Note: the PDK is modified. The flow below ran on ASAP7 with modified .lib files, in which the cells' delays, pin capacitances and power were randomly rescaled. The results are therefore not those of the original ASAP7. The other PDK files (.lef, .gds, wire RC) are unchanged.

===== src/rtl/teclado_pkg.sv =====
// Shared types and constants for the 4x4 keypad scanner: FSM encoding, idle column
// and the keypad legend table used when TECLADO_MAPA_HEX_EN is defined.
package teclado_pkg;

    typedef enum logic [1:0] {
        ESCANEO    = 2'd0,
        REBOTE     = 2'd1,
        PRESIONADA = 2'd2,
        LIBERACION = 2'd3
    } estado_t;

    localparam logic [3:0] COL_INICIAL  = 4'b1110;
    localparam logic [3:0] FILAS_LIBRES = 4'hF;

    // Legend indexed by raw code fila*4+col; entry 15 is leftmost.
    localparam logic [15:0][3:0] MAPA_HEX = {
        4'hD, 4'hF, 4'h0, 4'hE,
        4'hC, 4'h9, 4'h8, 4'h7,
        4'hB, 4'h6, 4'h5, 4'h4,
        4'hA, 4'h3, 4'h2, 4'h1
    };

    // Lowest low row wins; result is {fila, col} which equals fila*4+col.
    function automatic logic [3:0] codigo_crudo(input logic [3:0] filas,
                                                input logic [3:0] columnas);
        logic [1:0] fila;
        logic [1:0] col;
        if (!filas[0])      fila = 2'd0;
        else if (!filas[1]) fila = 2'd1;
        else if (!filas[2]) fila = 2'd2;
        else                fila = 2'd3;
        case (columnas)
            4'b1110: col = 2'd0;
            4'b1101: col = 2'd1;
            4'b1011: col = 2'd2;
            4'b0111: col = 2'd3;
            default: col = 2'd0;
        endcase
        return {fila, col};
    endfunction

endpackage


===== src/rtl/preescalador.sv =====
// Scan prescaler: counts 0..LIM and raises o_Tick for the single clock where the count equals LIM.
module preescalador #(
    parameter int N   = 17,
    parameter int LIM = 99999
) (
    input  logic i_Clk,
    input  logic i_Rst,
    output logic o_Tick
);

    localparam logic [N-1:0] TERMINAL = N'(LIM);

    logic [N-1:0] r_cont;

    // Free-running counter that wraps to zero after the terminal count.
    always_ff @(posedge i_Clk or negedge i_Rst) begin
        if (!i_Rst) begin
            r_cont <= '0;
        end else if (r_cont == TERMINAL) begin
            r_cont <= '0;
        end else begin
            r_cont <= r_cont + N'(1);
        end
    end

    assign o_Tick = (r_cont == TERMINAL);

endmodule


===== src/rtl/escaner_teclado_4x4.sv =====
// 4x4 keypad scanner with debounce; define TECLADO_MAPA_HEX_EN to output the keypad
// legend instead of the raw code fila*4+col.
module escaner_teclado_4x4
    import teclado_pkg::*;
#(
    parameter int N   = 17,
    parameter int LIM = 99999,
    parameter int DEB = 4
) (
    input  logic       i_Clk,
    input  logic       i_Rst,
    input  logic [3:0] i_Filas,
    output logic [3:0] o_Columnas,
    output logic [3:0] o_Tecla,
    output logic       o_Valida,
    output logic       o_Presionada
);

    localparam logic [3:0] DEB_C = 4'(DEB);

    logic       w_tick;
    logic [3:0] w_codigo;
    logic [3:0] w_cnt_sig;
    logic [3:0] r_filas_m;
    logic [3:0] r_filas_s;
    logic [3:0] r_cand;
    logic [3:0] r_cnt;
    logic [3:0] r_columnas;
    logic [3:0] r_tecla;
    logic       r_valida;
    logic       r_presionada;
    estado_t    r_estado;

    preescalador #(.N(N), .LIM(LIM)) u_preescalador (
        .i_Clk  (i_Clk),
        .i_Rst  (i_Rst),
        .o_Tick (w_tick)
    );

    assign w_cnt_sig = r_cnt + 4'd1;

`ifdef TECLADO_MAPA_HEX_EN
    assign w_codigo = MAPA_HEX[codigo_crudo(r_cand, r_columnas)];
`else
    assign w_codigo = codigo_crudo(r_cand, r_columnas);
`endif

    // Two-flop synchronizer for the asynchronous row inputs; idles released.
    always_ff @(posedge i_Clk or negedge i_Rst) begin
        if (!i_Rst) begin
            r_filas_m <= FILAS_LIBRES;
            r_filas_s <= FILAS_LIBRES;
        end else begin
            r_filas_m <= i_Filas;
            r_filas_s <= r_filas_m;
        end
    end

    // Scan/debounce FSM; all decisions are taken only on scan ticks.
    always_ff @(posedge i_Clk or negedge i_Rst) begin
        if (!i_Rst) begin
            r_estado     <= ESCANEO;
            r_cnt        <= 4'd0;
            r_cand       <= FILAS_LIBRES;
            r_columnas   <= COL_INICIAL;
            r_tecla      <= 4'd0;
            r_valida     <= 1'b0;
            r_presionada <= 1'b0;
        end else begin
            r_valida <= 1'b0;
            if (w_tick) begin
                case (r_estado)
                    ESCANEO: begin
                        if (r_filas_s == FILAS_LIBRES) begin
                            r_columnas <= {r_columnas[2:0], r_columnas[3]};
                        end else begin
                            r_cand   <= r_filas_s;
                            r_cnt    <= 4'd1;
                            r_estado <= REBOTE;
                        end
                    end
                    REBOTE: begin
                        if (r_filas_s != r_cand) begin
                            r_cnt    <= 4'd0;
                            r_estado <= ESCANEO;
                        end else if (w_cnt_sig == DEB_C) begin
                            r_valida     <= 1'b1;
                            r_tecla      <= w_codigo;
                            r_presionada <= 1'b1;
                            r_cnt        <= 4'd0;
                            r_estado     <= PRESIONADA;
                        end else begin
                            r_cnt <= w_cnt_sig;
                        end
                    end
                    PRESIONADA: begin
                        if (r_filas_s == FILAS_LIBRES) begin
                            r_cnt    <= 4'd1;
                            r_estado <= LIBERACION;
                        end else begin
                            r_cnt <= 4'd0;
                        end
                    end
                    LIBERACION: begin
                        if (r_filas_s != FILAS_LIBRES) begin
                            r_cnt    <= 4'd0;
                            r_estado <= PRESIONADA;
                        end else if (w_cnt_sig == DEB_C) begin
                            r_presionada <= 1'b0;
                            r_cnt        <= 4'd0;
                            r_columnas   <= {r_columnas[2:0], r_columnas[3]};
                            r_estado     <= ESCANEO;
                        end else begin
                            r_cnt <= w_cnt_sig;
                        end
                    end
                    default: begin
                        r_cnt    <= 4'd0;
                        r_estado <= ESCANEO;
                    end
                endcase
            end
        end
    end

    assign o_Columnas   = r_columnas;
    assign o_Tecla      = r_tecla;
    assign o_Valida     = r_valida;
    assign o_Presionada = r_presionada;

endmodule

===== config.mk =====
export PLATFORM = asap7
export DESIGN_NAME = escaner_teclado_4x4
export DESIGN_NICKNAME = d
export VERILOG_FILES = /design/src/rtl/teclado_pkg.sv /design/src/rtl/preescalador.sv /design/src/rtl/escaner_teclado_4x4.sv
export SDC_FILE = /design/constraint.sdc
export NUM_CORES = 1
export LEC_CHECK = 0
export BC_NLDM_LIB_FILES = /design/modified/asap7sc7p5t_AO_RVT_FF_nldm_211120.lib /design/modified/asap7sc7p5t_INVBUF_RVT_FF_nldm_220122.lib /design/modified/asap7sc7p5t_OA_RVT_FF_nldm_211120.lib /design/modified/asap7sc7p5t_SIMPLE_RVT_FF_nldm_211120.lib /design/modified/asap7sc7p5t_SEQ_RVT_FF_nldm_220123.lib
export BUFFER_PORTS_ARGS = -buffer_cell BUFx2_ASAP7_75t_R
export CAP_MARGIN = 20
export CORE_UTILIZATION = 25
export CORNER = BC
export DETAILED_ROUTE_END_ITERATION = 8
export PLACE_DENSITY = 0.38
export SYNTH_ARGS = -nofsm -noshare
export SYNTH_HDL_FRONTEND = slang
export SYNTH_SLANG_ARGS = --single-unit

===== constraint.sdc =====
# times in ps, capacitances in fF
create_clock -name i_Clk -period 310 [get_ports i_Clk]
set_input_delay 15.5 -clock i_Clk [delete_from_list [all_inputs] [get_ports i_Clk]]
set_output_delay 15.5 -clock i_Clk [all_outputs]
set_load 0.5 [all_outputs]

===== asap7_excerpts/config.mk =====
# Excerpt of asap7/config.mk
# A value set with ?= is a default, which the design's own settings replace.
export DONT_USE_CELLS          = *x1p*_ASAP7* *xp*_ASAP7*
export DONT_USE_CELLS          += SDF* ICG*
export MIN_ROUTING_LAYER       ?= M2
export MIN_CLK_ROUTING_LAYER   ?= M4
export MAX_ROUTING_LAYER       ?= M7

===== asap7_excerpts/tech.lef =====
# Excerpt of asap7/lef/asap7_tech_1x_201209.lef
LAYER M2
  TYPE ROUTING ;
  DIRECTION HORIZONTAL ;
  WIDTH 0.018 ;
  PITCH 0.045 0.036 ;
END M2
LAYER M3
  TYPE ROUTING ;
  DIRECTION VERTICAL ;
  PITCH 0.036 ;
  WIDTH 0.018 ;
END M3
LAYER M4
  TYPE ROUTING ;
  DIRECTION HORIZONTAL ;
  PITCH 0.048 ;
  WIDTH 0.024 ;
END M4
LAYER M5
  TYPE ROUTING ;
  DIRECTION VERTICAL ;
  PITCH 0.048 ;
  WIDTH 0.024 ;
END M5
LAYER M6
  TYPE ROUTING ;
  DIRECTION HORIZONTAL ;
  PITCH 0.064 ;
  WIDTH 0.032 ;
END M6
LAYER M7
  TYPE ROUTING ;
  DIRECTION VERTICAL ;
  PITCH 0.064 ;
  WIDTH 0.032 ;
  TYPE ROUTING ;
  DIRECTION VERTICAL ;
END M7
# Excerpt of asap7/lef/asap7sc7p5t_28_R_1x_220121a.lef
SITE asap7sc7p5t
  CLASS CORE ;
  SIZE 0.054 BY 0.270 ;
END asap7sc7p5t

===== asap7_excerpts/setRC.tcl =====
# Excerpt of asap7/setRC.tcl
# kohm/um and fF/um, for estimates until the routed wires are extracted.
set_layer_rc -layer M2 -resistance 4.62311E-02 -capacitance 1.84542E-01
set_layer_rc -layer M3 -resistance 3.63251E-02 -capacitance 1.53955E-01
set_layer_rc -layer M4 -resistance 2.03083E-02 -capacitance 1.89434E-01
set_layer_rc -layer M5 -resistance 1.93005E-02 -capacitance 1.71593E-01
set_layer_rc -layer M6 -resistance 1.18619E-02 -capacitance 1.76146E-01
set_layer_rc -layer M7 -resistance 1.25311E-02 -capacitance 1.47030E-01
set_wire_rc -signal -resistance 3.23151E-02 -capacitance 1.73323E-01
set_wire_rc -clock -resistance 5.13971E-02 -capacitance 1.44549E-01

===== asap7_excerpts/modified/cells.lib =====
/* modified .lib: these are not the original PDK's values */
/* Excerpt of the modified library that the flow read. It holds, for a selection of cell families,
   the type with the most total area after synthesis (run 1). Some cells of the worst setup path
   after synthesis (run 1) are included. Some of that path's arcs have their delay table, with only
   the index points near the path's slews and loads. Of an arc's conditions, only those that set its
   delay on the path are kept. Further tables are examples, with their first few index points only.
   All files have the units and conditions of the first. Other cells, attributes and tables are
   omitted. */
/* /design/modified/asap7sc7p5t_AO_RVT_FF_nldm_211120.lib (modified) */
library (asap7sc7p5t_AO_RVT_FF_nldm_211120) {
  delay_model : table_lookup;
  capacitive_load_unit (1,ff);
  leakage_power_unit : "1pW";
  time_unit : "1ps";
  voltage_unit : "1V";
  nom_voltage : 0.77;
  lu_table_template (delay_template_7x7_x1) {
    variable_1 : input_net_transition;
    variable_2 : total_output_net_capacitance;
  }
  cell (AO21x1_ASAP7_75t_R) {
    area : 0.08748;
    leakage_power () {
      value : 54.13;
    }
    pin (Y) {
      direction : output;
      function : "(A1 * A2) + (B)";
      timing () {
        related_pin : "A1";
        timing_sense : positive_unate;
        timing_type : combinational;
        cell_rise (delay_template_7x7_x1) {
          index_1 ("5, 10, 20");
          index_2 ("0.72, 1.44, 2.88");
          values ( \
            "11.3211, 13.4096, 17.1504", \
            "12.1272, 14.2191, 17.9549", \
            "13.4618, 15.592, 19.3676" \
          );
        }
      }
    }
    pin (A1) {
      direction : input;
      capacitance : 0.713009;
      rise_capacitance : 0.713009;
      fall_capacitance : 0.703337;
    }
    pin (A2) {
      direction : input;
      capacitance : 0.729299;
      rise_capacitance : 0.729299;
      fall_capacitance : 0.729101;
    }
    pin (B) {
      direction : input;
      capacitance : 0.729632;
      rise_capacitance : 0.720841;
      fall_capacitance : 0.729632;
    }
  }
}
/* /design/modified/asap7sc7p5t_INVBUF_RVT_FF_nldm_220122.lib (modified) */
library (asap7sc7p5t_INVBUF_RVT_FF_nldm_211120) {
  lu_table_template (delay_template_7x7_x1) {
    variable_1 : input_net_transition;
    variable_2 : total_output_net_capacitance;
  }
  cell (BUFx2_ASAP7_75t_R) {
    area : 0.0729;
    leakage_power () {
      value : 45.2289;
    }
    pin (Y) {
      direction : output;
      function : "A";
    }
    pin (A) {
      direction : input;
      capacitance : 0.484715;
      rise_capacitance : 0.484715;
      fall_capacitance : 0.484433;
    }
  }
  cell (BUFx3_ASAP7_75t_R) {
    area : 0.08748;
    pin (Y) {
      direction : output;
      function : "A";
      timing () {
        related_pin : "A";
        timing_sense : positive_unate;
        timing_type : combinational;
        cell_fall (delay_template_7x7_x1) {
          index_1 ("5, 10");
          index_2 ("5.76, 11.52");
          values ( \
            "19.6375, 25.3468", \
            "21.5514, 27.2629" \
          );
        }
      }
    }
    pin (A) {
      direction : input;
      capacitance : 0.582551;
      rise_capacitance : 0.582427;
      fall_capacitance : 0.582551;
    }
  }
  cell (INVx1_ASAP7_75t_R) {
    area : 0.04374;
    leakage_power () {
      value : 17.2866;
    }
    pin (Y) {
      direction : output;
      function : "!A";
      timing () {
        related_pin : "A";
        timing_sense : negative_unate;
        timing_type : combinational;
        cell_rise (delay_template_7x7_x1) {
          index_1 ("5, 10, 20");
          index_2 ("0.72, 1.44");
          values ( \
            "5.76583, 7.9582", \
            "7.40664, 9.8251", \
            "9.7287, 12.9412" \
          );
        }
      }
    }
    pin (A) {
      direction : input;
      capacitance : 0.629019;
      rise_capacitance : 0.628984;
      fall_capacitance : 0.629019;
    }
  }
}
/* /design/modified/asap7sc7p5t_OA_RVT_FF_nldm_211120.lib (modified) */
library (asap7sc7p5t_OA_RVT_FF_nldm_211120) {
  lu_table_template (delay_template_7x7_x1) {
    variable_1 : input_net_transition;
    variable_2 : total_output_net_capacitance;
  }
  cell (OA21x2_ASAP7_75t_R) {
    area : 0.10206;
    pin (Y) {
      direction : output;
      function : "(A1 * B) + (A2 * B)";
      timing () {
        related_pin : "B";
        timing_sense : positive_unate;
        timing_type : combinational;
        when : "(A1 * !A2)";
        cell_rise (delay_template_7x7_x1) {
          index_1 ("10, 20");
          index_2 ("1.44, 2.88");
          values ( \
            "20.5664, 23.6256", \
            "22.7179, 25.7728" \
          );
        }
      }
    }
    pin (A1) {
      direction : input;
      capacitance : 0.562705;
      rise_capacitance : 0.555209;
      fall_capacitance : 0.562705;
    }
    pin (A2) {
      direction : input;
      capacitance : 0.590126;
      rise_capacitance : 0.590126;
      fall_capacitance : 0.590063;
    }
    pin (B) {
      direction : input;
      capacitance : 0.579052;
      rise_capacitance : 0.579052;
      fall_capacitance : 0.572619;
    }
  }
  cell (OAI21x1_ASAP7_75t_R) {
    area : 0.11664;
    leakage_power () {
      value : 86.0801;
    }
    pin (Y) {
      direction : output;
      function : "(!A1 * !A2) + (!B)";
    }
    pin (A1) {
      direction : input;
      capacitance : 1.12768;
      rise_capacitance : 1.12768;
      fall_capacitance : 1.11468;
    }
    pin (A2) {
      direction : input;
      capacitance : 0.981817;
      rise_capacitance : 0.980625;
      fall_capacitance : 0.981817;
    }
    pin (B) {
      direction : input;
      capacitance : 1.25479;
      rise_capacitance : 1.25423;
      fall_capacitance : 1.25479;
    }
  }
}
/* /design/modified/asap7sc7p5t_SIMPLE_RVT_FF_nldm_211120.lib (modified) */
library (asap7sc7p5t_SIMPLE_RVT_FF_nldm_250407) {
  lu_table_template (delay_template_7x7) {
    variable_1 : input_net_transition;
    variable_2 : total_output_net_capacitance;
  }
  power_lut_template (power_template_7x7) {
    variable_1 : input_transition_time;
    variable_2 : total_output_net_capacitance;
  }
  cell (AND2x2_ASAP7_75t_R) {
    area : 0.08748;
    cell_leakage_power : 81.3367;
    leakage_power () {
      value : 81.3367;
    }
    pin (Y) {
      direction : output;
      function : "(A * B)";
      timing () {
        related_pin : "A";
        timing_sense : positive_unate;
        timing_type : combinational;
        cell_rise (delay_template_7x7) {
          index_1 ("5, 10, 20");
          index_2 ("1.44, 2.88, 5.76");
          values ( \
            "19.4975, 22.8361, 28.5951", \
            "20.7989, 24.1343, 29.8858", \
            "23.1215, 26.4746, 32.2431" \
          );
        }
      }
    }
    pin (A) {
      direction : input;
      capacitance : 0.492008;
      rise_capacitance : 0.492008;
      fall_capacitance : 0.482185;
    }
    pin (B) {
      direction : input;
      capacitance : 0.502;
      rise_capacitance : 0.501241;
      fall_capacitance : 0.502;
    }
  }
  cell (NAND2x1_ASAP7_75t_R) {
    area : 0.08748;
    cell_leakage_power : 68.6414;
    leakage_power () {
      value : 68.6414;
    }
    pin (Y) {
      direction : output;
      function : "(!A) + (!B)";
      timing () {
        related_pin : "B";
        timing_sense : negative_unate;
        timing_type : combinational;
        cell_rise (delay_template_7x7) {
          index_1 ("10, 20, 40");
          index_2 ("0.72, 1.44, 2.88");
          values ( \
            "11.2376, 14.2796, 20.0019", \
            "14.4665, 18.4896, 24.8613", \
            "19.1948, 24.4656, 32.8304" \
          );
        }
      }
      internal_power () {
        related_pin : "B";
        rise_power (power_template_7x7) {
          index_1 ("5, 10");
          index_2 ("0.72, 1.44, 2.88");
          values ( \
            "0.31079, 0.339794, 0.366332", \
            "0.283459, 0.308623, 0.337892" \
          );
        }
      }
    }
    pin (A) {
      direction : input;
      capacitance : 0.938713;
      rise_capacitance : 0.938713;
      fall_capacitance : 0.90942;
    }
    pin (B) {
      direction : input;
      capacitance : 0.940078;
      rise_capacitance : 0.938678;
      fall_capacitance : 0.940078;
    }
  }
  cell (NOR2x1_ASAP7_75t_R) {
    area : 0.08748;
    cell_leakage_power : 24.7714;
    leakage_power () {
      value : 24.7714;
    }
    pin (Y) {
      direction : output;
      function : "(!A * !B)";
      timing () {
        related_pin : "A";
        timing_sense : negative_unate;
        timing_type : combinational;
        cell_rise (delay_template_7x7) {
          index_1 ("5, 10");
          index_2 ("0.72, 1.44");
          values ( \
            "11.189, 14.3042", \
            "13.1988, 16.4134" \
          );
        }
      }
    }
    pin (A) {
      direction : input;
      capacitance : 0.904235;
      rise_capacitance : 0.873783;
      fall_capacitance : 0.904235;
    }
    pin (B) {
      direction : input;
      capacitance : 0.916478;
      rise_capacitance : 0.916478;
      fall_capacitance : 0.914851;
    }
  }
  cell (OR3x1_ASAP7_75t_R) {
    area : 0.08748;
    cell_leakage_power : 73.5348;
    leakage_power () {
      value : 73.5348;
    }
    pin (Y) {
      direction : output;
      function : "(A) + (B) + (C)";
    }
    pin (A) {
      direction : input;
      capacitance : 0.666769;
      rise_capacitance : 0.666769;
      fall_capacitance : 0.665516;
    }
    pin (B) {
      direction : input;
      capacitance : 0.625451;
      rise_capacitance : 0.613489;
      fall_capacitance : 0.625451;
    }
    pin (C) {
      direction : input;
      capacitance : 0.659193;
      rise_capacitance : 0.645826;
      fall_capacitance : 0.659193;
    }
  }
  cell (OR4x1_ASAP7_75t_R) {
    area : 0.10206;
    pin (Y) {
      direction : output;
      function : "(A) + (B) + (C) + (D)";
      timing () {
        related_pin : "B";
        timing_sense : positive_unate;
        timing_type : combinational;
        cell_fall (delay_template_7x7) {
          index_1 ("10, 20, 40, 80");
          index_2 ("0.72, 1.44, 2.88");
          values ( \
            "20.9829, 23.4271, 27.423", \
            "22.8023, 25.2403, 29.238", \
            "26.0747, 28.6076, 32.6658", \
            "31.242, 33.8263, 37.986" \
          );
        }
      }
    }
    pin (A) {
      direction : input;
      capacitance : 0.670069;
      rise_capacitance : 0.670069;
      fall_capacitance : 0.668488;
    }
    pin (B) {
      direction : input;
      capacitance : 0.625918;
      rise_capacitance : 0.614187;
      fall_capacitance : 0.625918;
    }
    pin (C) {
      direction : input;
      capacitance : 0.624581;
      rise_capacitance : 0.611659;
      fall_capacitance : 0.624581;
    }
    pin (D) {
      direction : input;
      capacitance : 0.643052;
      rise_capacitance : 0.629003;
      fall_capacitance : 0.643052;
    }
  }
  cell (OR5x2_ASAP7_75t_R) {
    area : 0.13122;
    pin (Y) {
      direction : output;
      function : "(A) + (B) + (C) + (D) + (E)";
      timing () {
        related_pin : "E";
        timing_sense : positive_unate;
        timing_type : combinational;
        cell_fall (delay_template_7x7) {
          index_1 ("20, 40");
          index_2 ("2.88, 5.76, 11.52");
          values ( \
            "37.9522, 42.8189, 50.6747", \
            "40.0299, 44.8979, 52.7575" \
          );
        }
      }
    }
    pin (A) {
      direction : input;
      capacitance : 0.578608;
      rise_capacitance : 0.578608;
      fall_capacitance : 0.577077;
    }
    pin (B) {
      direction : input;
      capacitance : 0.532994;
      rise_capacitance : 0.5214;
      fall_capacitance : 0.532994;
    }
    pin (C) {
      direction : input;
      capacitance : 0.530965;
      rise_capacitance : 0.518666;
      fall_capacitance : 0.530965;
    }
    pin (D) {
      direction : input;
      capacitance : 0.530839;
      rise_capacitance : 0.517775;
      fall_capacitance : 0.530839;
    }
    pin (E) {
      direction : input;
      capacitance : 0.573651;
      rise_capacitance : 0.559837;
      fall_capacitance : 0.573651;
    }
  }
  cell (TIEHIx1_ASAP7_75t_R) {
    area : 0.04374;
    cell_leakage_power : 0.67458;
    leakage_power () {
      value : 0.67458;
    }
    pin (H) {
      direction : output;
      function : "1";
    }
  }
  cell (XOR2x2_ASAP7_75t_R) {
    area : 0.16038;
    cell_leakage_power : 91.4776;
    leakage_power () {
      value : 91.4776;
    }
    pin (Y) {
      direction : output;
      function : "(A * !B) + (!A * B)";
      timing () {
        related_pin : "A";
        timing_sense : non_unate;
        timing_type : combinational;
        cell_rise (delay_template_7x7) {
          index_1 ("5, 10");
          index_2 ("1.44, 2.88, 5.76");
          values ( \
            "30.2775, 33.666, 39.4344", \
            "32.2007, 35.5947, 41.3619" \
          );
        }
      }
      internal_power () {
        related_pin : "B";
        rise_power (power_template_7x7) {
          index_1 ("5, 10, 20");
          index_2 ("1.44, 2.88, 5.76");
          values ( \
            "1.28645, 1.29988, 1.32205", \
            "1.27426, 1.29042, 1.30796", \
            "1.26737, 1.28252, 1.30217" \
          );
        }
      }
    }
    pin (A) {
      direction : input;
      capacitance : 1.15516;
      rise_capacitance : 1.06571;
      fall_capacitance : 1.15516;
    }
    pin (B) {
      direction : input;
      capacitance : 1.25482;
      rise_capacitance : 1.25482;
      fall_capacitance : 1.24723;
    }
  }
}
/* /design/modified/asap7sc7p5t_SEQ_RVT_FF_nldm_220123.lib (modified) */
library (asap7sc7p5t_SEQ_RVT_FF_nldm_220123) {
  lu_table_template (delay_template_7x7) {
    variable_1 : input_net_transition;
    variable_2 : total_output_net_capacitance;
  }
  power_lut_template (passive_power_template_7x1) {
    variable_1 : input_transition_time;
  }
  cell (DFFASRHQNx1_ASAP7_75t_R) {
    area : 0.37908;
    leakage_power () {
      value : 139.19;
    }
    pin (QN) {
      direction : output;
      function : "IQN";
      timing () {
        related_pin : "CLK";
        timing_sense : non_unate;
        timing_type : rising_edge;
        cell_fall (delay_template_7x7) {
          index_1 ("5, 10");
          index_2 ("2.88, 5.76");
          values ( \
            "40.2107, 48.4953", \
            "41.5333, 49.8154" \
          );
        }
      }
    }
    pin (CLK) {
      direction : input;
      capacitance : 0.578625;
      rise_capacitance : 0.578625;
      fall_capacitance : 0.578402;
      internal_power () {
        when : "(!D * !RESETN * !SETN * !QN)";
        rise_power (passive_power_template_7x1) {
          index_1 ("5, 10, 20");
          values ( \
            "0.43485, 0.428558, 0.422464" \
          );
        }
      }
    }
    pin (D) {
      direction : input;
      capacitance : 0.716943;
      rise_capacitance : 0.716943;
      fall_capacitance : 0.713588;
    }
    pin (RESETN) {
      direction : input;
      capacitance : 0.923345;
      rise_capacitance : 0.923345;
      fall_capacitance : 0.920348;
    }
    pin (SETN) {
      direction : input;
      capacitance : 1.33913;
      rise_capacitance : 1.33643;
      fall_capacitance : 1.33913;
    }
    ff (IQN,IQNN) {
      clear : "!SETN";
      clocked_on : "CLK";
      next_state : "!D";
      preset : "!RESETN";
    }
  }
}

The following results are with the modified .lib, not the original.
# Word level (Yosys, flattened, before mapping)
# Index checks and enable logic that the tools add are counted.
# W data, S select, Z words.
[totals]
reg_bits = 45
in_bits = 6
out_inout_bits = 10
elab_cells = 74
[op_classes]
n_addsub = 2
n_eq_ne = 20
n_mux = 31
n_bitwise = 2
n_reduce_logical = 9
[ops]
columns = ["cell", "count"]
rows = [
  ["$mux W4", 7],
  ["$add A17 B1 Y17 const B", 1],
  ["$eq A17 B17 Y1 const B", 1],
  ["$mux W17", 1],
  ["$mux W2", 8],
  ["$pmux W4 S4", 1],
  ["$ne A2 B2 Y1 const B", 7],
  ["$eq A4 B4 Y1 const B", 3],
  ["$mux W1", 10],
  ["$reduce_and A5 Y1", 2],
  ["$eq A4 B3 Y1 const B", 2],
  ["$pmux W2 S4", 1],
  ["$pmux W4 S2", 1],
  ["$ne A3 B3 Y1 const B", 2],
  ["$pmux W2 S3", 1],
  ["$reduce_and A6 Y1", 1],
  ["$add A4 B1 Y4 const B", 1],
  ["$eq A2 B2 Y1 const B", 2],
  ["$ne A4 B4 Y1", 1],
  ["$ne A4 B4 Y1 const B", 1],
  ["$reduce_and A4 Y1", 1],
  ["$reduce_bool A2 Y1", 2],
  ["$reduce_and A3 Y1", 1],
  ["$eq A2 B1 Y1 const B", 1],
  ["other kinds (4)", 5],
]

# Longest topological paths before layout
# Gate-level depths: netlist (run 1).
[depth]
word_depth = 6
depth_mapped = 7
ltp_nobuf = 5

# Hierarchy
# Synthesis (run 1) repeated with hierarchy kept, for this count alone.
[hier_totals]
hier_cells = 200
hier_area_um2 = 32.688
[by_module_without_submodules]
columns = ["module", "n_inst", "cells_each", "area_each_um2", "seq_area_each_um2"]
rows = [
  ["escaner_teclado_4x4", 1, 130, 20.776, 10.614],
  ["preescalador", 1, 70, 11.912, 6.444],
]

# Worst setup path after synthesis (run 1)
# Ideal clock, no wire load.
[synth_path]
path_kind = "flip-flop to flip-flop"
startpoint = "register u_preescalador.r_cont[0]"
endpoint = "register r_columnas[3], in the netlist o_Columnas[3]"
setup_ps = 12.7
arrival_ps = 198.4
required_time_ps = 297.3
path_slack_ps = 98.8
path_stages_with_launch = 7
n_path_buf = 1
period_less_slack_ps = 211.2
path_cell_list = "DFFASRHQNx1 > OR5x2 > OR5x1 > OR4x1 > BUFx3 > NAND2x1 > OA21x2"
[synth_via]
elab_chain_cells = 2
[synth_lines]
columns = ["item", "line", "text"]
rows = [
  ["from (decl)", "preescalador.sv:13", "logic [N-1:0] r_cont;"],
  ["from (signal assigned)", "preescalador.sv:22", "r_cont <= r_cont + N'(1);"],
  ["$eq A17 B17 Y1", "preescalador.sv:26", "assign o_Tick = (r_cont == TERMINAL);"],
  ["$reduce_and A5 Y1 (no line)", "n/a", ""],
  ["to (signal assigned)", "escaner_teclado_4x4.sv:75", "r_columnas <= {r_columnas[2:0], r_columnas[3]};"],
  ["to (signal assigned)", "escaner_teclado_4x4.sv:111", "r_columnas <= {r_columnas[2:0], r_columnas[3]};"],
  ["to (decl)", "escaner_teclado_4x4.sv:28", "logic [3:0] r_columnas;"],
]
# Every way passes these cells.
# A chain may end at the register's enable or synchronous reset.

# Worst setup path after layout (run 1)
[layout_path]
startpoint = "register u_preescalador.r_cont[0]"
endpoint = "register r_columnas[2], in the netlist o_Columnas[2]"
# Same word-level chain as after synthesis.

# The excerpt's cells in the synthesized netlist (run 1)
[synth_cell_usage]
columns = ["lib_cell", "count", "area_um2"]
rows = [
  ["DFFASRHQNx1", 45, 17.059],
  ["XOR2x2", 12, 1.925],
  ["NAND2x1", 17, 1.487],
  ["INVx1", 28, 1.225],
  ["OAI21x1", 10, 1.166],
  ["OA21x2", 10, 1.021],
  ["OR3x1", 11, 0.962],
  ["AO21x1", 9, 0.787],
  ["OR4x1", 7, 0.714],
  ["AND2x2", 6, 0.525],
  ["BUFx2", 4, 0.292],
  ["NOR2x1", 3, 0.262],
  ["OR5x2", 2, 0.262],
  ["BUFx3", 2, 0.175],
  ["TIEHIx1", 1, 0.044],
  ["other types (17)", 38, 4.636],
  ["total", 205, 32.543],
]

# Slew, load and delay along the worst setup path after synthesis (run 1)
# Ideal clock, no wire load.
[synth_launch]
path_kind = "flip-flop to flip-flop"
launch_clock_arrival_ps = 0.0
[synth_path_arcs]
columns = ["lib_cell", "pins", "edges", "in_slew_ps", "fanout", "output_load_fF", "cell_delay_ps"]
rows = [
  ["DFFASRHQNx1", "CLK to QN", "rise to fall", 0.0, 5, 4.17, 42.6],
  ["OR5x2", "E to Y", "fall to fall", 28.3, 6, 4.71, 41.9],
  ["OR5x1", "C to Y", "fall to fall", 19.4, 6, 3.62, 36.4],
  ["OR4x1", "B to Y", "fall to fall", 22.3, 1, 0.58, 22.7],
  ["BUFx3", "A to Y", "fall to fall", 8.3, 8, 6.12, 21.2],
  ["NAND2x1", "B to Y", "fall to rise", 15.9, 1, 0.58, 12.4],
  ["OA21x2", "B to Y", "rise to rise", 19.7, 1, 0.72, 21.1],
]
[synth_capture]
arrival_ps = 198.4
required_time_ps = 297.3
path_slack_ps = 98.8

The following results are with the modified .lib, not the original.
==> key figures, run 1 <==
Setup path
  – Worst Setup Path Type: reg -> reg
  – Required @ worst endpoint: 352 ps
  – R2R Path Start: u_preescalador.r_cont[0]$_DFF_PN0_
  – CP cell instances: OR5x2 -> OR5x1 -> OR4x1 -> NAND2x1 -> OA21x2
  – Worst Setup Start Kind: flop
  – Crit path max-delay family: simple AND/OR/NAND/NOR gates
  – WP buf/inv: 0
  – Delay of the slowest cell on the worst path: 49 ps
  – Reg2reg path depth: 5
  – Crit path launch: u_preescalador.r_cont[0]$_DFF_PN0_
  – Worst-path fanout max: 8
  – FF-to-FF End: o_Columnas[2]$_DFFE_PN1P_
  – CP arrival: 267 ps
  – Slowest CP cell: DFFASRHQNx1
  – Crit end category: flop
  – Reg2reg setup slack: 85 ps

STA
  – Worst-Margin Slew: 184 ps
  – Final Hold Fails: 0
  – Setup violators final: 0
  – Crit path time final: 225 ps
  – Final setup margin: 84.9 ps
  – Fin. max-slew vios: 0
  – Relative slew slack: 0.426
  – Fmax: 4440 MHz
  – RSZ-0062 raised after global routing: no
  – Worst hold slack: 3.92 ps
  – Clk_skew: 4.37 ps
  – Final period utilization: 0.726
  – Total negative slack: 0 ps

Floorplan
  – Die Y: 13.4 um
  – IO Pins: 16
  – # rows: 41
  – Starting Density: 0.259
  – DIE AREA: 180 um2
  – Die X: 13.4 um
  – Core Box Area: 126 um2

Detailed routing
  – DR pass1 iterations: 3
  – M4 Wirelength: 20 um
  – M3 routed WL: 271 um
  – Initial DRC Count: 35
  – Vias: 2021
  – DRT M2 WL: 259 um
  – Final ANT Viol Nets: 0
  – Wire per inst: 1.57 um
  – Number of remaining DRC errors: 0
  – Number of vias per cell: 5.60
  – Total Wirelength: 568 um

Placement
  – Placed Area: 37.6 um2
  – Worst slack, placed: 87.3 ps
  – DP HPWL: 408 um
  – Gpl congestion: 0.493
  – Port Buffers: 15

Power
  – Switching Fraction: 0.294
  – NetSw: 99.8 uW
  – P per Cell Area: 8620 nW/um2
  – Max IR drop VDD: 2.51 mV
  – Comb power frac: 0.057
  – Clk pwr share: 0.427
  – Register share of total power: 0.516
  – P_leak: 0.0138 uW
  – Pint: 240 uW

Clocking
  – CTS Root Cell: BUFx4
  – Clock transition at path regs: 26 ps
  – Post_cts resized: 0
  – Worst-skew pair later-pin latency: 53 ps
  – Max Buffers Root-to-Sink: 2
  – CTS buffer count: 5
  – Sink Count: 45
  – Clock H-tree levels: 2
  – Postcts setup bufs: 0
  – CTS tree: done

Job
  – Max-Cap Viols: 0

Global routing
  – M2 GRT Util: 0.0959
  – M4 Usage GRT: 0.0143
  – Grt total ovfl: 0
  – First-pass GRT wire length: 934 um
  – Global routing M3 resource utilization: 0.0794
  – Total track usage: 0.0416
  – Gr busiest metal: M2
  – Largest net degree at the start of global routing: 36
  – Vias in the first global route: 1942

Synthesis
  – Seq/Total Area, Yosys: 0.524
  – Mapped Area: 32.5 um2
  – Mean Syn Cell Area: 0.159 um2
  – Synth warnings: 1
  – Yosys reg bits: 45
  – Compound-gate portion of the synthesized area: 0.140
  – Xor and xnor area share after synthesis: 0.0690
  – Simple-gate area share of the yosys netlist: 0.213
  – Largest family of logic cells by synthesized area: simple AND/OR/NAND/NOR gates
  – Adder-cell share of the synthesized area: 0
  – Yosys cell types: 32
  – Mapped Cells: 205

Final layout
  – Leading cell types in the layout, fill and taps excluded: DFFASRHQNx1, TIEHIx1, INVx1
  – Final net count: 284
  – Share of cells above drive strength 1: 0.301
  – Post-route cell area: 39.4 um2
  – Antenna fix cells: 0
  – Finished Core Util: 0.314
  – Area Overhead vs Synth: 21.0%

Status
  – Status: finished clean

Worst hold path
  – Hold Path Class: in -> async
metal layers:
layer,part of all wire,vias to the layer above
M6,0,0
M7,0,-
M1,-,788
M4,0.035,20
M5,0.030,0
M3,0.48,40
M2,0.46,1173
synthesized netlist by cell type:
library cell,n,area share
XNOR2x2,2,0.0099
OR2x2,7,0.019
OR5x1,6,0.022
NOR2x1,3,0.0081
OA31x2,1,0.0067
AO21x2,1,0.0031
OR3x1,11,0.030
AO21x1,9,0.024
AND3x1,2,0.0054
NAND2x1,17,0.046
OAI21x1,10,0.036
OR5x2,2,0.0081
OR4x2,1,0.0036
NOR2x2,1,0.0045
OA211x2,2,0.0072
BUFx3,2,0.0054
AND4x1,1,0.0031
AOI22x1,1,0.0045
NOR3x1,1,0.0049
OR3x4,3,0.012
TIEHIx1,1,0.0013
XOR2x2,12,0.059
AND2x2,6,0.016
NAND3x1,2,0.0099
AO22x1,1,0.0040
AOI21x1,5,0.018
INVx1,28,0.038
OR4x1,7,0.022
DFFASRHQNx1,45,0.52
OA21x2,10,0.031
AOI211x1,1,0.0054
BUFx2,4,0.0090
worst reg2reg max path, stage by stage (launching register included):
cell,delay [ps]
DFFASRHQNx1,49
OR5x2,43
OR5x1,41
OR4x1,41
NAND2x1,20
OA21x2,22
metrics by stage:
stage | total power, uW | std cells
2_1_floorplan | 189 | 249
3_3_place_gp | 197 | 341
3_5_place_dp | 197 | 341
4_1_cts | 343 | 361
5_1_grt | 352 | 361
6_report | 339 | 361
power by group through the flow:
stage	Sequential [uW]	Clock, uW	Combinational, uW
CTS	175	149	19.4
global placement	181	0	16.5
floorplan	180	0	8.88
finish	175	145	19.4
detailed placement	181	0	16.5
global route	175	156	21.0
sequential cells by signal, indices dropped and copies added (netlist names), 2 cells and up:
name,count
r_cnt,4
r_cand,4
o_Columnas,4
u_preescalador.r_cont,17
r_filas_m,4
r_estado,2
o_Tecla,4
r_filas_s,4
how the worst max path moves through the flow:
stage / end / slack, ps / depth (start not counted)
after floorplan: o_Columnas[3]$_DFFE_PN1P_ / 99 / 6
after global placement: o_Columnas[3]$_DFFE_PN1P_ / 90 / 5
after detailed placement: r_cand[0]$_DFFE_PN1P_ / 87 / 5
after CTS: r_cand[0]$_DFFE_PN1P_ / 83 / 5
after global routing: o_Columnas[3]$_DFFE_PN1P_ / 77 / 5
final: o_Columnas[2]$_DFFE_PN1P_ / 85 / 5
final cells by class:
| class | instances | area [um2] |
|---|---|---|
| multi-input combinational | 125 | 13.7 |
| fill | 628 | 86.2 |
| timing repair buffer | 28 | 2.06 |
| tie | 45 | 1.97 |
| inverter | 28 | 1.22 |
| clock inverter | 2 | 0.190 |
| clock buffer | 6 | 0.744 |
| sequential | 45 | 17.1 |
| tap | 82 | 2.39 |
what timing repair did:
| action | CTS | global route |
|---|---|---|
| endpoints found under the setup margin | 0 | 0 |
| hold buffers | 12 | 0 |
| endpoints found under the hold margin | 4 | 0 |
cell families (layout without fill, tap and decap cells):
| kind of cell | after synthesis | count (layout) |
|---|---|---|
| AND/OR/NAND/NOR | 70 | 70 |
| flip-flops | 45 | 45 |
| AO/OA/AOI/OAI | 41 | 41 |
| buffers and inverters | 34 | 64 |
| XOR/XNOR | 14 | 14 |
| other | 1 | 45 |
(Power assumes the default switching activity.)
==> run 2: changes to the inputs <==
--- a/config.mk
+++ b/config.mk
@@ -11,7 +11,7 @@
 export CORE_UTILIZATION = 25
 export CORNER = BC
 export DETAILED_ROUTE_END_ITERATION = 8
-export PLACE_DENSITY = 0.38
+export PLACE_DENSITY = 0.39
 export SYNTH_ARGS = -nofsm -noshare
 export SYNTH_HDL_FRONTEND = slang
 export SYNTH_SLANG_ARGS = --single-unit
==> constraint.sdc (replaced) <==
# times in ps, capacitances in fF
create_clock -name i_Clk -period 190 [get_ports i_Clk]
set_input_delay 9.5 -clock i_Clk [delete_from_list [all_inputs] [get_ports i_Clk]]
set_output_delay 9.5 -clock i_Clk [all_outputs]
set_load 0.5 [all_outputs]
The following results are with the modified .lib, not the original.
==> run 2 against run 1 <==
The run now ends with setup timing unresolved. Maximum frequency increased by 11%. Power increased by 54%. First-iteration DRC count decreased by 34%. Die area unchanged. Count of clock-buffer cells in the layout unchanged. Final area increased by 12%. Largest power group unchanged. Register-to-register slack got worse by 99 ps. Clock power increased by 39%. Via count increased by 11%. Combinational power increased by 85%. Worst hold slack improved by 0.78 ps. Non-clock buffer count increased by 52.
==> key figures, run 2 (same netlist as run 1, synthesis figures left out) <==
Status
  – Status: finished with violations
  – Failing checks: setup timing

STA
  – Final Hold Fails: 0
  – Fin. max-slew vios: 0
  – Final setup margin: -13.7 ps
  – Crit path time final: 204 ps
  – Final period utilization: 1.07
  – Fmax: 4910 MHz
  – Relative slew slack: 0.778
  – RSZ-0062 raised after global routing: yes
  – Clk_skew: 3.19 ps
  – Setup violators final: 21
  – Worst-Margin Slew: 71.1 ps

Setup path
  – Worst-path fanout max: 7
  – CP arrival: 244 ps
  – Worst Setup Start Kind: flop
  – Reg2reg path depth: 5
  – Required @ worst endpoint: 231 ps
  – Worst Setup Path Type: reg -> reg
  – Crit end category: flop

Power
  – Clk pwr share: 0.386
  – Final Power: 523 uW
  – Register share of total power: 0.546
  – Switching Fraction: 0.296
  – P_leak: 0.0181 uW
  – Comb power frac: 0.068
  – Pint: 368 uW
  – Max IR drop VDD: 4.05 mV
  – P per Cell Area: 11800 nW/um2
  – NetSw: 155 uW

Global routing
  – Grt total ovfl: 0
  – Largest net degree at the start of global routing: 32
  – Total track usage: 0.0425
  – First-pass GRT wire length: 983 um
  – Vias in the first global route: 2153

Clocking
  – Clock H-tree levels: 2
  – Sink Count: 45
  – CTS buffer count: 5
  – CTS Root Cell: BUFx4
  – Clock transition at path regs: 25 ps
  – Worst-skew pair later-pin latency: 52 ps
  – CTS tree: done
  – Max Buffers Root-to-Sink: 2

Floorplan
  – Die Y: 13.4 um
  – Die X: 13.4 um
  – IO Pins: 16
  – # rows: 41
  – DIE AREA: 180 um2
  – Core Box Area: 126 um2
  – Starting Density: 0.259

Placement
  – DP HPWL: 435 um
  – Port Buffers: 15
  – Gpl congestion: 0.506
  – Worst slack, placed: -13.6 ps

Detailed routing
  – Wire per inst: 1.42 um
  – Vias: 2241
  – Number of vias per cell: 5.43
  – Number of remaining DRC errors: 0
  – Initial DRC Count: 23
  – DR pass1 iterations: 4
  – Final ANT Viol Nets: 0
  – Total Wirelength: 586 um

Final layout
  – Area Overhead vs Synth: 35.8%
  – Leading cell types in the layout, fill and taps excluded: DFFASRHQNx1, TIEHIx1, BUFx3
  – Max reg flops: 17
  – Final net count: 336
  – Largest register by flop count: u_preescalador.r_cont
  – Antenna fix cells: 0
  – Share of cells above drive strength 1: 0.429

Job
  – Max-Cap Viols: 0

Worst hold path
  – Hold Path Class: in -> async
## run 2: changes by cell type in the layout (fill, tap and decap cells not counted), moves of 2 or more
| cell | before | now |
|---|---|---|
| BUFx2 | 27 | 33 |
| OR4x1 | 7 | 5 |
| BUFx3 | 1 | 44 |
| BUFx6f | 0 | 4 |
| OR3x2 | 0 | 3 |
| INVx3 | 0 | 2 |
| OR4x2 | 1 | 3 |
| OR3x1 | 11 | 8 |
## run 2: stage by stage
stage	TNS, ps	utilization	cell area, um2	hold slack, ps	std cells
2_1_floorplan	-192	-	34.6	-12.7	249
5_1_grt	-237	0.352	44.2	4.79	413
3_3_place_gp	-90.4	0.324	40.7	14.1	376
4_1_cts	-92.9	0.344	43.2	4.34	406
6_report	-150	0.352	44.2	4.70	413
3_5_place_dp	-112	0.324	40.7	14.2	376
## run 2: worst max-delay path, stage by stage (launching register included)
cell and delay (ps):
DFFASRHQNx1 39, OR5x2 37, OR5x1 38, OR4x2 37
NAND2x1 18, OA21x2 21
## run 2: timing repair
| action | CTS | global route |
|---|---|---|
| pin swaps | 4 | 12 |
| hold buffers | 18 | 0 |
| cloned | 0 | 0 |
| setup buffers | 4 | 7 |
| setup endpoints to repair | 17 | 21 |
| endpoints found under the hold margin | 49 | 0 |
| resized for setup | 3 | 5 |
## run 2: per-layer routing
metal  wire length, um  part of all wire  track usage
M2                 256              0.44       0.0943
M3                 291              0.50       0.0857
M4                  22             0.038       0.0138
M5                  15             0.026       0.0144
M6                   0                 0            0
M7                   0                 0            0
## run 2: worst paths after layout
kind	startpoint	slack, ps	end
worst max-delay path	u_preescalador.r_cont[4]$_DFF_PN0_	-14	r_cand[0]$_DFFE_PN1P_
worst min-delay path	i_Rst	5	o_Tecla[0]$_DFFE_PN0P_
worst max register to register	u_preescalador.r_cont[4]$_DFF_PN0_	-14	r_cand[0]$_DFFE_PN1P_
worst min register to register	r_filas_m[3]$_DFF_PN1_	28	r_filas_s[3]$_DFF_PN1_
max in group asynchronous	i_Rst	145	r_cand[3]$_DFFE_PN1P_
min in group i_Clk	i_Filas[0]	15	r_filas_m[0]$_DFF_PN1_
## run 2: area by class of cell
cell class / instances / area (um2)
fill: 611 / 81.4
sequential: 45 / 17.1
multi-input combinational: 125 / 14.0
timing repair buffer: 80 / 6.75
tap: 82 / 2.39
tie: 45 / 1.97
inverter: 28 / 1.22
clock buffer: 6 / 0.598
clock inverter: 2 / 0.146
## run 2: power by group through the flow
stage | Combinational, uW | Sequential (uW) | Clock (uW)
6_report | 35.8 | 285 | 202
5_1_grt | 38.4 | 286 | 217
4_1_cts | 35.6 | 285 | 209
3_5_place_dp | 28.4 | 295 | 0
3_3_place_gp | 28.5 | 295 | 0
2_1_floorplan | 14.5 | 294 | 0
==> run 3: changes to the inputs <==
--- a/config.mk
+++ b/config.mk
@@ -11,6 +11,7 @@
 export CORE_UTILIZATION = 25
 export CORNER = BC
 export DETAILED_ROUTE_END_ITERATION = 8
+export MAX_ROUTING_LAYER = M5
 export PLACE_DENSITY = 0.39
 export SYNTH_ARGS = -nofsm -noshare
 export SYNTH_HDL_FRONTEND = slang
The following results are with the modified .lib, not the original.
==> run 3 against run 2 <==
The flow still finishes with violations (setup timing). Critical path depth unchanged. Die area unchanged. Largest cell class unchanged. Routed wire length down 0.51%. Highest routed layer unchanged. Via count down 1.8%. Combinational power about the same.
==> key figures, run 3 (same netlist as run 1, synthesis figures left out) <==
Status
  – Status: finished with violations
  – Failing checks: setup timing

Final layout
  – Finished Core Util: 0.348
  – Leading cell types in the layout, fill and taps excluded: DFFASRHQNx1, TIEHIx1, BUFx3
  – Final net count: 332
  – Max reg flops: 17
  – Share of cells above drive strength 1: 0.422
  – Antenna fix cells: 0
  – Largest register by flop count: u_preescalador.r_cont
  – Area Overhead vs Synth: 34.0%

Setup path
  – Required @ worst endpoint: 231 ps
  – Slowest CP cell: DFFASRHQNx1
  – CP arrival: 242 ps
  – Crit end category: flop
  – Worst Setup Start Kind: flop
  – Worst-path fanout max: 7
  – CP cell instances: OR5x2 -> OR5x1 -> OR4x2 -> NAND2x1 -> OA21x2
  – Delay of the slowest cell on the worst path: 39 ps
  – Reg2reg setup slack: -11 ps
  – Worst Setup Path Type: reg -> reg

STA
  – Final period utilization: 1.06
  – Worst-Margin Slew: 71.7 ps
  – Clk_skew: 3.28 ps
  – Final Hold Fails: 0
  – Setup violators final: 16
  – Relative slew slack: 0.776
  – Fmax: 4970 MHz
  – Worst hold slack: 4.38 ps
  – Crit path time final: 201 ps
  – RSZ-0062 raised after global routing: yes
  – Fin. max-slew vios: 0
  – Final setup margin: -11.4 ps
  – Total negative slack: -109 ps

Worst hold path
  – Hold Path Class: in -> async

Job
  – Max-Cap Viols: 0

Floorplan
  – Starting Density: 0.259
  – Core Box Area: 126 um2
  – DIE AREA: 180 um2
  – IO Pins: 16
  – # rows: 41
  – Die X: 13.4 um
  – Die Y: 13.4 um

Power
  – P per Cell Area: 12000 nW/um2
  – P_leak: 0.0174 uW
  – Max IR drop VDD: 3.79 mV

Global routing
  – M2 GRT Util: 0.0962
  – Vias in the first global route: 2131
  – Total track usage: 0.0564
  – M4 Usage GRT: 0.0140
  – Grt total ovfl: 0
  – Largest net degree at the start of global routing: 32
  – Gr busiest metal: M2
  – Global routing M3 resource utilization: 0.0859
  – First-pass GRT wire length: 985 um

Detailed routing
  – Final ANT Viol Nets: 0
  – Initial DRC Count: 29
  – Wire per inst: 1.43 um
  – DR pass1 iterations: 3
  – Number of remaining DRC errors: 0
  – Vias: 2200
  – Number of vias per cell: 5.38
  – Total Wirelength: 583 um

Clocking
  – Clock H-tree levels: 2
  – Clock transition at path regs: 25 ps
  – CTS buffer count: 5
  – CTS Root Cell: BUFx4
  – Sink Count: 45
  – CTS tree: done
  – Worst-skew pair later-pin latency: 52 ps
  – Max Buffers Root-to-Sink: 2

Placement
  – DP HPWL: 435 um
  – Gpl congestion: 0.540
  – Port Buffers: 15
run 3: worst paths after layout:
check	from	endpoint	cells past startpoint
setup / recovery	u_preescalador.r_cont[4]$_DFF_PN0_	o_Columnas[3]$_DFFE_PN1P_	5
hold / removal	i_Rst	o_Tecla[0]$_DFFE_PN0P_	4
setup reg to reg	u_preescalador.r_cont[4]$_DFF_PN0_	o_Columnas[3]$_DFFE_PN1P_	5
hold reg to reg	r_filas_m[1]$_DFF_PN1_	r_filas_s[1]$_DFF_PN1_	1
max in group asynchronous	i_Rst	r_cand[3]$_DFFE_PN1P_	4
min in group i_Clk	i_Filas[1]	r_filas_m[1]$_DFF_PN1_	5
run 3: final cells by class:
class,count,area [um2]
well taps,82,2.39
fillers,616,81.9
clock inverters,2,0.146
repair buffers,76,6.28
tie cells,45,1.97
inverters,28,1.22
flip-flops and latches,45,17.1
clock buffers,6,0.598
multi-input cells,125,14.0
run 3: per-layer routing:
metal,up-vias,routed length [um]
M4,16,21
M2,1262,268
M3,39,275
M7,-,0
M5,0,17
M6,0,0
M1,883,-
run 3: power breakdown:
group	switching (uW)	leakage, uW	internal (uW)
clock network	129	0.000284	72.8
logic	23.0	0.0136	12.7
registers	2.54	0.00346	283
run 3: critical path: cells and delay by family (launching register included):
kind	cells	cell delay (ps)
AND/OR/NAND/NOR	4	128
flip-flops	1	39
AO/OA/AOI/OAI	1	22
run 3: metrics by stage:
stage	instance area [um2]	setup WS [ps]	std cells	power, uW
after CTS	43.1	-9.85	405	530
after floorplan	34.6	-16.8	249	309
after detailed placement	40.7	-12.1	376	323
final	43.6	-11.4	409	523
after global placement	40.7	-11.2	376	323
after global routing	43.6	-17.0	409	542
run 3: repair_timing:
action,CTS,global route
endpoints found under the hold margin,49,0
cloned,0,0
hold buffers,18,0
pin swaps,5,2
setup buffers,3,4
resized for setup,2,3
setup endpoints to repair,16,21
